--- src/rtl/pipe_hazard_ctrl.sv ---
// Pipeline hazard controller: load-use stall, branch flush and data-memory wait.
// Optional stall-cycle counter is built only when STALL_CNT_EN is defined.
module pipe_hazard_ctrl #(
  parameter int CNT_W = 16
) (
  input  logic             clock,
  input  logic             reset,
  input  logic [4:0]       ifid_rs,
  input  logic [4:0]       ifid_rt,
  input  logic [4:0]       idex_rt,
  input  logic             idex_memread,
  input  logic             branch_taken,
  input  logic             mem_busy,
  output logic             pc_we,
  output logic             ifid_we,
  output logic             ifid_flush,
  output logic             idex_bubble,
  output logic             exmem_we,
  output logic [1:0]       state
`ifdef STALL_CNT_EN
  ,
  output logic [CNT_W-1:0] stall_count
`endif
);

  typedef enum logic [1:0] {
    RUN   = 2'd0,
    MWAIT = 2'd1
  } state_t;

  state_t state_reg, state_next;
  logic   br_pend_reg, br_pend_next;
  logic [4:0] rs_eq, rt_eq;
  logic   load_use;
  logic   flush_now;

  generate
    for (genvar gi = 0; gi < 5; gi++) begin : g_opmatch
      assign rs_eq[gi] = ~(idex_rt[gi] ^ ifid_rs[gi]);
      assign rt_eq[gi] = ~(idex_rt[gi] ^ ifid_rt[gi]);
    end
  endgenerate

  assign load_use = idex_memread && (idex_rt != 5'd0) && ((&rs_eq) || (&rt_eq));

  // A branch resolved during a memory wait is replayed as a flush on exit.
  assign flush_now = branch_taken || ((state_reg == MWAIT) && br_pend_reg);

  always_ff @(posedge clock or posedge reset) begin
    if (reset) begin
      state_reg   <= RUN;
      br_pend_reg <= 1'b0;
    end else begin
      state_reg   <= state_next;
      br_pend_reg <= br_pend_next;
    end
  end

  always_comb begin
    state_next   = RUN;
    br_pend_next = 1'b0;
    if (mem_busy) begin
      state_next   = MWAIT;
      br_pend_next = br_pend_reg || branch_taken;
    end
  end

  always_comb begin
    pc_we       = 1'b1;
    ifid_we     = 1'b1;
    ifid_flush  = 1'b0;
    idex_bubble = 1'b0;
    exmem_we    = 1'b1;
    if (!reset) begin
      if (mem_busy) begin
        pc_we    = 1'b0;
        ifid_we  = 1'b0;
        exmem_we = 1'b0;
      end else if (flush_now) begin
        ifid_flush  = 1'b1;
        idex_bubble = 1'b1;
      end else if (load_use) begin
        pc_we       = 1'b0;
        ifid_we     = 1'b0;
        idex_bubble = 1'b1;
      end
    end
  end

  assign state = state_reg;

`ifdef STALL_CNT_EN
  logic [CNT_W-1:0] stall_count_reg;

  always_ff @(posedge clock or posedge reset) begin
    if (reset) begin
      stall_count_reg <= '0;
    end else if (!pc_we && (stall_count_reg != {CNT_W{1'b1}})) begin
      stall_count_reg <= stall_count_reg + 1'b1;
    end
  end

  assign stall_count = stall_count_reg;
`endif

endmodule

--- config.mk ---
export PLATFORM = ihp-sg13g2
export DESIGN_NAME = pipe_hazard_ctrl
export DESIGN_NICKNAME = d
export VERILOG_FILES = /design/src/rtl/pipe_hazard_ctrl.sv
export SDC_FILE = /design/constraint.sdc
export NUM_CORES = 1
export LEC_CHECK = 0
export BUFFER_PORTS_ARGS = -buffer_cell sg13g2_buf_4
export CAP_MARGIN = 20
export CORE_AREA = 18 18 81 84
export DETAILED_ROUTE_END_ITERATION = 8
export DIE_AREA = 0 0 99 102
export GPL_ROUTABILITY_DRIVEN = 0
export SLEW_MARGIN = 0
export SYNTH_ARGS = -nofsm -noshare
export SYNTH_HDL_FRONTEND = slang
export SYNTH_SLANG_ARGS = --single-unit
--- constraint.sdc ---
create_clock -name clock -period 1.1 [get_ports clock]
set_clock_uncertainty 0.2 [all_clocks]
set_input_delay 0 -clock clock [delete_from_list [all_inputs] [get_ports clock]]
set_output_delay 0 -clock clock [all_outputs]
set_load 0.005 [all_outputs]
==> results_tabular.tex, run 1 <==
\begin{tabular}{lr}
\hline
Metric & Value \\
\hline
\multicolumn{2}{l}{\textbf{STA}} \\
RSZ-0062 raised after global routing & false \\
Setup TNS & 0 ps \\
Period utilisation layout & 0.925 \\
Hold\_ws & 85.5 ps \\
Number of max-fanout violations in the final report & 0 \\
Achievable frequency & 0.983 GHz \\
Relative slew slack & 0.935 \\
Slew at the pin with the worst max-slew slack & between 150 and 200 ps \\
Final Critical Period & $\sim$1000 ps \\
Final-report hold violation count & 0 \\
Pins Over Slew Limit & 0 \\
Number of failing setup endpoints in the final timing report & 0 \\
\multicolumn{2}{l}{\textbf{Hold path}} \\
Hold/Removal Path Class & input pin to primary output \\
Beginning of the worst hold path & branch\_taken \\
\multicolumn{2}{l}{\textbf{Setup path}} \\
Critical Path End & ifid\_we \\
Type of the worst setup path & input pin to primary output \\
Critical Path AT & 820 ps \\
Kind of start point of the critical path & input pin \\
Worst r2r dst & br\_pend\_reg \\
Highest cell delay on the worst timing path & 350 ps \\
Worst-case register-to-register setup slack & approximately 480 ps \\
Worst setup EP type & primary output \\
Critical Path Fanout Max & 5 \\
Critical-path top delay cell & dlygate4sd3\_1 \\
Most frequent CP cell & buf\_4 \\
Worst EP required & 900 ps \\
Launching instance or port of the critical path & reset \\
Crit-path cells & dlygate4sd3\_1, buf\_4, inv\_2, nand2\_1, nor3\_2, a21oi\_1, buf\_4 \\
FF-to-FF path depth & 2 \\
Critical register-to-register path startpoint & br\_pend\_reg \\
\multicolumn{2}{l}{\textbf{Floorplanning}} \\
Horizontal die dimension & 99 µm \\
Initial core utilization & 0.112 \\
Well Taps & 0 \\
Placeable Area & $\sim$4000 µm² \\
Floorplan die area & a little over 10000 µm² \\
Vert. Die Dim & 102 µm \\
I/O Pins & 27 \\
Placement row count & 17 \\
\multicolumn{2}{l}{\textbf{Logic synthesis}} \\
Syn Std Cell Area & roughly 450 µm² \\
Synthesized instance count & 34 \\
Avg Inst Size Synth & 13.2 µm² \\
Number of nets produced by synthesis & 54 \\
Distinct cells, synth & 15 \\
Count of warnings emitted by yosys & 1 \\
Register bit total from synthesis & 2 \\
Part of the Yosys area used for sequential elements & 0.219 \\
\multicolumn{2}{l}{\textbf{Global route}} \\
Wire length of the first global-routing pass & 2.53 mm \\
Via count of the first global-routing pass & 349 \\
Number of antenna violations at the first check in global routing & 0 \\
Total Routing Usage GR & 0.0243 \\
Largest net degree at the start of global routing & 6 \\
Global route total overflow & 0 \\
\multicolumn{2}{l}{\textbf{Drt}} \\
Detailed-route wire length per cell & 26.1 µm \\
DR vias/cell & 5.03 \\
Total wire length after detailed routing & between 1.5 and 2 mm \\
Number of search-and-repair iterations in the first detailed-routing pass & 2 \\
Starting DRC count in detailed routing & 21 \\
Via total after detailed routing & approximately 320 \\
Routed Antenna Nets & 0 \\
Remaining DRCs & 0 \\
\multicolumn{2}{l}{\textbf{Run}} \\
Max-cap viol count & 0 \\
\multicolumn{2}{l}{\textbf{Clock network}} \\
Clock net sink count & 2 \\
Root buf cell & buf\_2 \\
Worst-skew pair later-pin latency & 130 ps \\
CTS Buffer Depth & 2 \\
Number of levels in the clock H-tree & 1 \\
TritonCTS clock tree & done \\
Post CTS Setup Buffer Count & 0 \\
Number of CTS-inserted buffers & 3 \\
\multicolumn{2}{l}{\textbf{Finish}} \\
Layout net count & 85 \\
Layout area overhead & 96.8\% \\
Number of antenna cells inserted & 0 \\
Core utilization of the finished layout & 0.220 \\
Proportion of layout cells with a drive suffix above 1 & 0.524 \\
\multicolumn{2}{l}{\textbf{Outcome}} \\
Run status & complete, no violations \\
\multicolumn{2}{l}{\textbf{Pwr}} \\
Max IR drop VDD & 495 µV \\
Standby leakage power & 0.202 µW \\
Power density relative to cell area & roughly 320 nW/µm² \\
Power, Total & roughly 290 µW \\
\multicolumn{2}{l}{\textbf{Placement}} \\
Count of port buffers added during placement & 25 \\
DP HPWL & 1.37 mm \\
\hline
\end{tabular}
where the power goes:
group          internal, µW  total [µW]  switching, µW
Clock                  52.8        79.4           26.4
Combinational          66.8         104           37.6
Sequential              101         103           1.35
worst max-delay path, delay by kind of cell:
family	cells	cell delay, ps
buffers and inverters	4	620
AO/OA/AOI/OAI	1	110
AND/OR/NAND/NOR	2	90
layout by cell type, fill, tap and decap left out, drive strengths merged:
cell         synthesis  layout
dfrbpq               2       2
or2                  2       2
nor3                 3       3
a22oi                1       1
a21oi                3       3
nand2                2       2
tielo                1       1
o21ai                2       2
dlygate4sd3          0       3
inv                  2       2
nor2                 3       3
buf                  2      28
or4                  1       1
xor2                10      10
Yosys cell counts:
library cell / instances / area share
xor2_1: 10 / 0.32
nor2_1: 3 / 0.049
a21oi_1: 2 / 0.040
buf_1: 2 / 0.032
dfrbpq_1: 2 / 0.22
inv_1: 2 / 0.024
nand2_1: 2 / 0.032
nor3_2: 2 / 0.073
o21ai_1: 2 / 0.040
or2_1: 2 / 0.040
a21oi_2: 1 / 0.032
a22oi_1: 1 / 0.024
nor3_1: 1 / 0.020
or4_1: 1 / 0.032
tielo: 1 / 0.016
metal layers:
layer / global-route usage / part of all wire / up-vias / wire [µm]
Metal1: - / - / 168 / -
Metal2: 0.0522 / 0.41 / 147 / 683
Metal3: 0.0453 / 0.58 / 2 / 956
Metal4: 0 / 0.0043 / 0 / 7
Metal5: 0 / 0 / - / 0
stage by stage:
| stage | worst slack [ps] | area, µm² | cells |
|---|---|---|---|
| global placement | 213 | 797 | 57 |
| floorplan | 315 | 448 | 34 |
| finish | 82.5 | 882 | 63 |
| global route | 2.12 | 882 | 63 |
| CTS | 45.6 | 873 | 63 |
| detailed placement | 176 | 797 | 57 |
repair_timing:
action / in CTS / in global routing
resized for setup: 0 / 2
hold buffers: 3 / 0
endpoints found under the hold margin: 5 / 0
endpoints found under the setup margin: 0 / 2
layout make-up:
cell class,instances,area [µm²]
fillers,288,3130
repair buffers,28,412
multi-input cells,27,325
flip-flops and latches,2,98.0
clock buffers,3,27.2
inverters,2,12.7
tie cells,1,7.26
worst min-delay path by stage:
stage	end	slack, ps	cells after the start
after CTS	idex_bubble	80	4
final	idex_bubble	90	4
after floorplan	exmem_we	-170	1
after detailed placement	state[0]	-90	1
after global routing	idex_bubble	100	4
after global placement	state[0]	-90	1
logic make-up (layout without fill, tap and decap cells):
kind of cell,count (synthesis),after routing,synth area share
simple gates,11,11,0.247
xor+xnor,10,10,0.324
compound gates,6,6,0.138
buf+inv,4,33,0.0567
flops,2,2,0.219
other cells,1,1,0.0162
No activity file was read; power rests on OpenSTA's default activity.
==> run 2: changes to the inputs <==
--- a/config.mk
+++ b/config.mk
@@ -5,11 +5,11 @@
 export SDC_FILE = /design/constraint.sdc
 export NUM_CORES = 1
 export LEC_CHECK = 0
-export BUFFER_PORTS_ARGS = -buffer_cell sg13g2_buf_4
+export BUFFER_PORTS_ARGS = -buffer_cell sg13g2_buf_2
 export CAP_MARGIN = 20
-export CORE_AREA = 18 18 81 84
+export CORE_AREA = 30 30 93 96
 export DETAILED_ROUTE_END_ITERATION = 8
-export DIE_AREA = 0 0 99 102
+export DIE_AREA = 0 0 123 126
 export GPL_ROUTABILITY_DRIVEN = 0
 export SLEW_MARGIN = 0
 export SYNTH_ARGS = -nofsm -noshare
==> results_tabular.tex, run 2 (synthesis gave the netlist of run 1 again) <==
\begin{tabular}{lr}
\hline
Metric & Value \\
\hline
\multicolumn{2}{l}{\textbf{Setup path}} \\
Critical Path AT & 820 ps (about the same) \\
Worst setup EP type & primary output \\
Critical Path Fanout Max & 3 (-2) \\
Worst EP required & 900 ps (about the same) \\
Worst-case register-to-register setup slack & 480 ps (about the same) \\
Critical-path top delay cell & dfrbpq\_1 \\
Crit-path cells & a21oi\_1, nand2\_1, nor3\_1, a21oi\_1, buf\_2 \\
Top Family by Delay on Critical Path & compound AO/OA/AOI/OAI gates \\
Highest cell delay on the worst timing path & 180 ps (-170 ps) \\
Most frequent CP cell & a21oi\_1 \\
Buffers \& Inverters on Critical Path & 1 (-3) \\
Type of the worst setup path & flip-flop to primary output \\
Kind of start point of the critical path & flip-flop \\
\multicolumn{2}{l}{\textbf{Clock network}} \\
Number of CTS-inserted buffers & 3 (unchanged) \\
Worst-skew pair later-pin latency & 130 ps (about the same) \\
Clock-pin slew of the registers on the worst-case setup and hold paths & 20 ps \\
Clock net sink count & 2 (unchanged) \\
Root buf cell & buf\_2 \\
TritonCTS clock tree & done \\
Number of levels in the clock H-tree & 1 (unchanged) \\
CTS Buffer Depth & 2 (unchanged) \\
\multicolumn{2}{l}{\textbf{Pwr}} \\
Standby leakage power & 0.208 µW (+2.5\%) \\
Power Internal & 202 µW (-8.7\%) \\
Net switching fraction of the power & 0.241 (+0.0126) \\
Share of power burned in combinational logic & 0.317 (-0.047) \\
Power, Total & 266 µW (-7.2\%) \\
Clock share of power & 0.296 (+0.019) \\
Switching Power & 64.0 µW (-2.1\%) \\
Power density relative to cell area & 360 nW/µm² (+11\%) \\
Max IR drop VDD & 328 µV (-34\%) \\
Part of the power in registers & 0.387 (+0.028) \\
\multicolumn{2}{l}{\textbf{Run}} \\
Max-cap viol count & 0 (unchanged) \\
\multicolumn{2}{l}{\textbf{Floorplanning}} \\
Floorplan die area & 15500 µm² (+53\%) \\
Well Taps & 0 (unchanged) \\
Placeable Area & 4010 µm² (unchanged) \\
Vert. Die Dim & 126 µm (+24\%) \\
Horizontal die dimension & 123 µm (+24\%) \\
Placement row count & 17 (unchanged) \\
I/O Pins & 27 (unchanged) \\
Initial core utilization & 0.112 (unchanged) \\
\multicolumn{2}{l}{\textbf{STA}} \\
Setup TNS & 0 ps (unchanged) \\
Slew at the pin with the worst max-slew slack & 160 ps (-3.85 ps) \\
Pins Over Slew Limit & 0 (unchanged) \\
Achievable frequency & 0.981 GHz (-0.18\%) \\
Number of max-fanout violations in the final report & 0 (unchanged) \\
Final Critical Period & 1020 ps (+1.88 ps) \\
Period utilisation layout & 0.927 (+0.00171) \\
Hold\_ws & 62.6 ps (-22.8 ps) \\
Number of failing setup endpoints in the final timing report & 0 (unchanged) \\
Relative slew slack & 0.936 (+0.00154) \\
Final-report hold violation count & 0 (unchanged) \\
RSZ-0062 raised after global routing & false \\
\multicolumn{2}{l}{\textbf{Drt}} \\
Routed Metal3 length & 1.17 mm (+22\%) \\
WL Metal2 & 708 µm (+3.7\%) \\
Routed Antenna Nets & 0 (unchanged) \\
DR vias/cell & 5.14 (+2.2\%) \\
Total wire length after detailed routing & 1.90 mm (+16\%) \\
Via total after detailed routing & 324 (+2.2\%) \\
Number of search-and-repair iterations in the first detailed-routing pass & 3 (+1) \\
Detailed-route wire length per cell & 30.2 µm (+16\%) \\
Remaining DRCs & 0 (unchanged) \\
Starting DRC count in detailed routing & 2 (-90\%) \\
Metal4 Routed Length & 27 µm (+290\%) \\
Highest metal layer used by the detailed router & Metal4 \\
\multicolumn{2}{l}{\textbf{Finish}} \\
Layout area overhead & 64.8\% \\
Combined area of the multi-input logic cells & 318 µm² (-2.2\%) \\
Commonest non-fill, non-tap cells in the layout & buf\_2 (28), xor2\_1 (10), nor2\_1 (3), dlygate4sd3\_1 (3) \\
Filler Cells Inserted & 299 (+3.8\%) \\
Proportion of layout cells with a drive suffix above 1 & 0.508 (-0.0159) \\
Core utilization of the finished layout & 0.184 (-0.0357) \\
Non-Filler Cell Area, Final & 738 µm² (-16\%) \\
Number of antenna cells inserted & 0 (unchanged) \\
Most frequent standard cell in the layout excluding fill and tap cells & buf\_2 \\
Sequential cell area & 98.0 µm² (unchanged) \\
Layout net count & 85 (unchanged) \\
\multicolumn{2}{l}{\textbf{Outcome}} \\
Run status & complete, no violations \\
\multicolumn{2}{l}{\textbf{Global route}} \\
Global route total overflow & 0 (unchanged) \\
Wire length of the first global-routing pass & 2.55 mm (+0.83\%) \\
Number of antenna violations at the first check in global routing & 0 (unchanged) \\
Largest net degree at the start of global routing & 6 (unchanged) \\
Total Routing Usage GR & 0.0165 (-0.00781) \\
Via count of the first global-routing pass & 346 (-0.86\%) \\
\multicolumn{2}{l}{\textbf{Hold path}} \\
Hold/Removal Path Class & input pin to primary output \\
\multicolumn{2}{l}{\textbf{Placement}} \\
Count of port buffers added during placement & 25 (unchanged) \\
DP HPWL & 1.61 mm (+18\%) \\
Placed standard-cell area & 660 µm² (-17\%) \\
\hline
\end{tabular}
## run 2: final timing paths
check / startpoint / to / cells after the start
min reg2reg: br_pend_reg / br_pend_reg / 2
min: branch_taken / idex_bubble / 4
max: state[0] / pc_we / 5
min in group asynchronous: reset / state[0] / 3
max reg2reg: br_pend_reg / br_pend_reg / 2
max in group asynchronous: reset / br_pend_reg / 3
## run 2: timing repair
action	in CTS	in global routing
endpoints found under the hold margin	4	0
resized for setup	0	1
setup endpoints to repair	0	2
setup buffers	0	0
hold buffers	3	0
## run 2: layer usage
| metal | up-vias | track usage |
|---|---|---|
| Metal4 | 0 | 0 |
| Metal3 | 8 | 0.0360 |
| Metal2 | 148 | 0.0287 |
| Metal5 | - | 0 |
| Metal1 | 168 | - |
## run 2: stage by stage
step | setup slack, ps | std cells
5_1_grt | 18.1 | 63
2_1_floorplan | 315 | 34
3_3_place_gp | 206 | 57
3_5_place_dp | 194 | 57
4_1_cts | 53.3 | 63
6_report | 80.6 | 63
## run 2: power by group through the flow
stage | registers (µW) | clock network (µW) | logic [µW]
CTS | 103 | 81.1 | 84.2
finish | 103 | 78.8 | 84.3
global placement | 103 | 0 | 75.8
floorplan | 103 | 0 | 35.3
detailed placement | 103 | 0 | 77.6
global route | 103 | 83.6 | 92.1
## run 2: area by class of cell
class,count,area share
multi-input cells,27,0.430
repair buffers,28,0.373
flip-flops and latches,2,0.133
clock buffers,3,0.0369
inverters,2,0.0172
tie cells,1,0.00983
## run 2: worst min-delay path, delay by kind of cell
family,cells,cell delay [ps]
buf+inv,2,140
compound gates,2,120
==> run 3: changes to the inputs <==
--- a/config.mk
+++ b/config.mk
@@ -11,6 +11,7 @@
 export DETAILED_ROUTE_END_ITERATION = 8
 export DIE_AREA = 0 0 123 126
 export GPL_ROUTABILITY_DRIVEN = 0
+export REMOVE_ABC_BUFFERS = 1
 export SLEW_MARGIN = 0
 export SYNTH_ARGS = -nofsm -noshare
 export SYNTH_HDL_FRONTEND = slang
==> results_tabular.tex, run 3 (synthesis gave the netlist of run 1 again) <==
\begin{tabular}{lr}
\hline
Metric & Value \\
\hline
\multicolumn{2}{l}{\textbf{Placement}} \\
Count of port buffers added during placement & 25 (unchanged) \\
Placed Cells incl. Taps & 57 (unchanged) \\
DP HPWL & 1.65 mm (+2.6\%) \\
Placed standard-cell area & 660 µm² (unchanged) \\
\multicolumn{2}{l}{\textbf{Pwr}} \\
Power density relative to cell area & 360 nW/µm² (about the same) \\
Standby leakage power & 0.208 µW (about the same) \\
Switching Power & 64.1 µW (+0.25\%) \\
Power, Total & 266 µW (about the same) \\
Share of power burned in combinational logic & 0.320 (+0.003) \\
Power Internal & 202 µW (about the same) \\
Part of the power in registers & 0.385 (-0.002) \\
Clock share of power & 0.295 (about the same) \\
Max IR drop VDD & 973 µV (+200\%) \\
Net switching fraction of the power & 0.241 (+0.000455) \\
\multicolumn{2}{l}{\textbf{Setup path}} \\
Critical Path Fanout Max & 5 (+2) \\
Type of the worst setup path & input pin to primary output \\
Worst EP required & 900 ps (about the same) \\
Kind of start point of the critical path & input pin \\
Critical Path AT & 830 ps (about the same) \\
Worst setup EP type & primary output \\
FF-to-FF path depth & 2 (unchanged) \\
\multicolumn{2}{l}{\textbf{Hold path}} \\
Worst Hold Depth & 4 (unchanged) \\
Hold/Removal Path Class & input pin to primary output \\
\multicolumn{2}{l}{\textbf{Clock network}} \\
Worst-skew pair later-pin latency & 130 ps (about the same) \\
CTS Buffer Depth & 2 (unchanged) \\
Number of CTS-inserted buffers & 3 (unchanged) \\
Post CTS Setup Buffer Count & 0 (unchanged) \\
TritonCTS clock tree & done \\
Root buf cell & buf\_2 \\
Number of levels in the clock H-tree & 1 (unchanged) \\
Clock net sink count & 2 (unchanged) \\
\multicolumn{2}{l}{\textbf{STA}} \\
Setup TNS & 0 ps (unchanged) \\
Achievable frequency & 0.973 GHz (-0.84\%) \\
RSZ-0062 raised after global routing & false \\
Final-report hold violation count & 0 (unchanged) \\
Pins Over Slew Limit & 0 (unchanged) \\
Slew at the pin with the worst max-slew slack & 157 ps (-2.58 ps) \\
Relative slew slack & 0.937 (+0.00103) \\
Period utilisation layout & 0.935 (+0.00789) \\
Number of failing setup endpoints in the final timing report & 0 (unchanged) \\
Number of max-fanout violations in the final report & 0 (unchanged) \\
Final Critical Period & 1030 ps (+8.68 ps) \\
\multicolumn{2}{l}{\textbf{Floorplanning}} \\
I/O Pins & 27 (unchanged) \\
Horizontal die dimension & 123 µm (unchanged) \\
Vert. Die Dim & 126 µm (unchanged) \\
Placement row count & 17 (unchanged) \\
Placeable Area & 4010 µm² (unchanged) \\
Well Taps & 0 (unchanged) \\
Initial core utilization & 0.112 (unchanged) \\
Floorplan die area & 15500 µm² (unchanged) \\
\multicolumn{2}{l}{\textbf{Global route}} \\
Total Routing Usage GR & 0.0170 (+0.000515) \\
Via count of the first global-routing pass & 358 (+3.5\%) \\
Global route total overflow & 0 (unchanged) \\
Number of antenna violations at the first check in global routing & 0 (unchanged) \\
Wire length of the first global-routing pass & 2.64 mm (+3.7\%) \\
Largest net degree at the start of global routing & 6 (unchanged) \\
\multicolumn{2}{l}{\textbf{Run}} \\
Max-cap viol count & 0 (unchanged) \\
\multicolumn{2}{l}{\textbf{Drt}} \\
Remaining DRCs & 0 (unchanged) \\
Routed Metal3 length & 1.19 mm (+2.0\%) \\
DR vias/cell & 5.10 (-0.93\%) \\
Via total after detailed routing & 321 (-0.93\%) \\
Metal4 Routed Length & 21 µm (-22\%) \\
Number of search-and-repair iterations in the first detailed-routing pass & 4 (+1) \\
Total wire length after detailed routing & 1.90 mm (-0.11\%) \\
Detailed-route wire length per cell & 30.2 µm (-0.11\%) \\
Starting DRC count in detailed routing & 5 (+3) \\
Routed Antenna Nets & 0 (unchanged) \\
WL Metal2 & 689 µm (-2.7\%) \\
\multicolumn{2}{l}{\textbf{Outcome}} \\
Run status & complete, no violations \\
\multicolumn{2}{l}{\textbf{Finish}} \\
Commonest non-fill, non-tap cells in the layout & buf\_2 (28), xor2\_1 (10), nor2\_1 (3), dlygate4sd3\_1 (3) \\
Non-Filler Cell Area, Final & 738 µm² (unchanged) \\
Filler Cells Inserted & 301 (+0.67\%) \\
Number of antenna cells inserted & 0 (unchanged) \\
Core utilization of the finished layout & 0.184 (unchanged) \\
Most frequent standard cell in the layout excluding fill and tap cells & buf\_2 \\
Layout area overhead & 64.8\% (unchanged) \\
Layout net count & 85 (unchanged) \\
Final Instance Count excl. Fillers & 63 (unchanged) \\
Proportion of layout cells with a drive suffix above 1 & 0.508 (unchanged) \\
\hline
\end{tabular}
[run 3: cell counts in the layout (fill, tap and decap cells not counted)]
No cell type changed its count.
[run 3: repair_timing]
| item | in CTS | in global routing |
|---|---|---|
| hold buffers | 3 | 0 |
| gates resized for setup | 0 | 1 |
| setup endpoints to repair | 0 | 2 |
| hold endpoints to repair | 4 | 0 |
[run 3: layout make-up]
type | instances | area [µm²] | area share
repair buffers | 28 | 276 | 0.373
inverters | 2 | 12.7 | 0.0172
clock buffers | 3 | 27.2 | 0.0369
flip-flops and latches | 2 | 98.0 | 0.133
tie cells | 1 | 7.26 | 0.00983
multi-input cells | 27 | 318 | 0.430
[run 3: stage by stage]
step | worst slack, ps | hold WS [ps]
finish | 71.9 | 59.9
global placement | 186 | -79.4
CTS | 29.8 | 59.7
floorplan | 391 | -169
global route | 19.8 | 70.5
detailed placement | 188 | -77.8
[run 3: power by group through the flow]
stage          clock [µW]  combinational (µW)  sequential, µW
2_1_floorplan           0                33.9             103
3_3_place_gp            0                75.7             103
3_5_place_dp            0                77.5             103
4_1_cts              81.3                84.5             102
5_1_grt              87.8                91.4             103
6_report             78.5                85.0             103
[run 3: worst paths after layout]
kind / start / end / slack (ps)
max: reset / pc_we / 70
min: branch_taken / idex_bubble / 60
max reg2reg: br_pend_reg / br_pend_reg / 470
min reg2reg: br_pend_reg / br_pend_reg / 140
max in group asynchronous: reset / br_pend_reg / 400
min in group asynchronous: reset / state[0] / 280
[run 3: routing by layer]
metal,vias to the layer above,GRT usage,part of all wire
Metal5,-,0,0
Metal2,146,0.0278,0.36
Metal1,169,-,-
Metal4,0,0,0.011
Metal3,6,0.0385,0.63
[run 3: worst max-delay path: stages]
cell and delay, ps:
dlygate4sd3_1 360, buf_2 80, inv_2 60, nand2_1 50, nor3_1 100, a21oi_1 80, buf_2 110
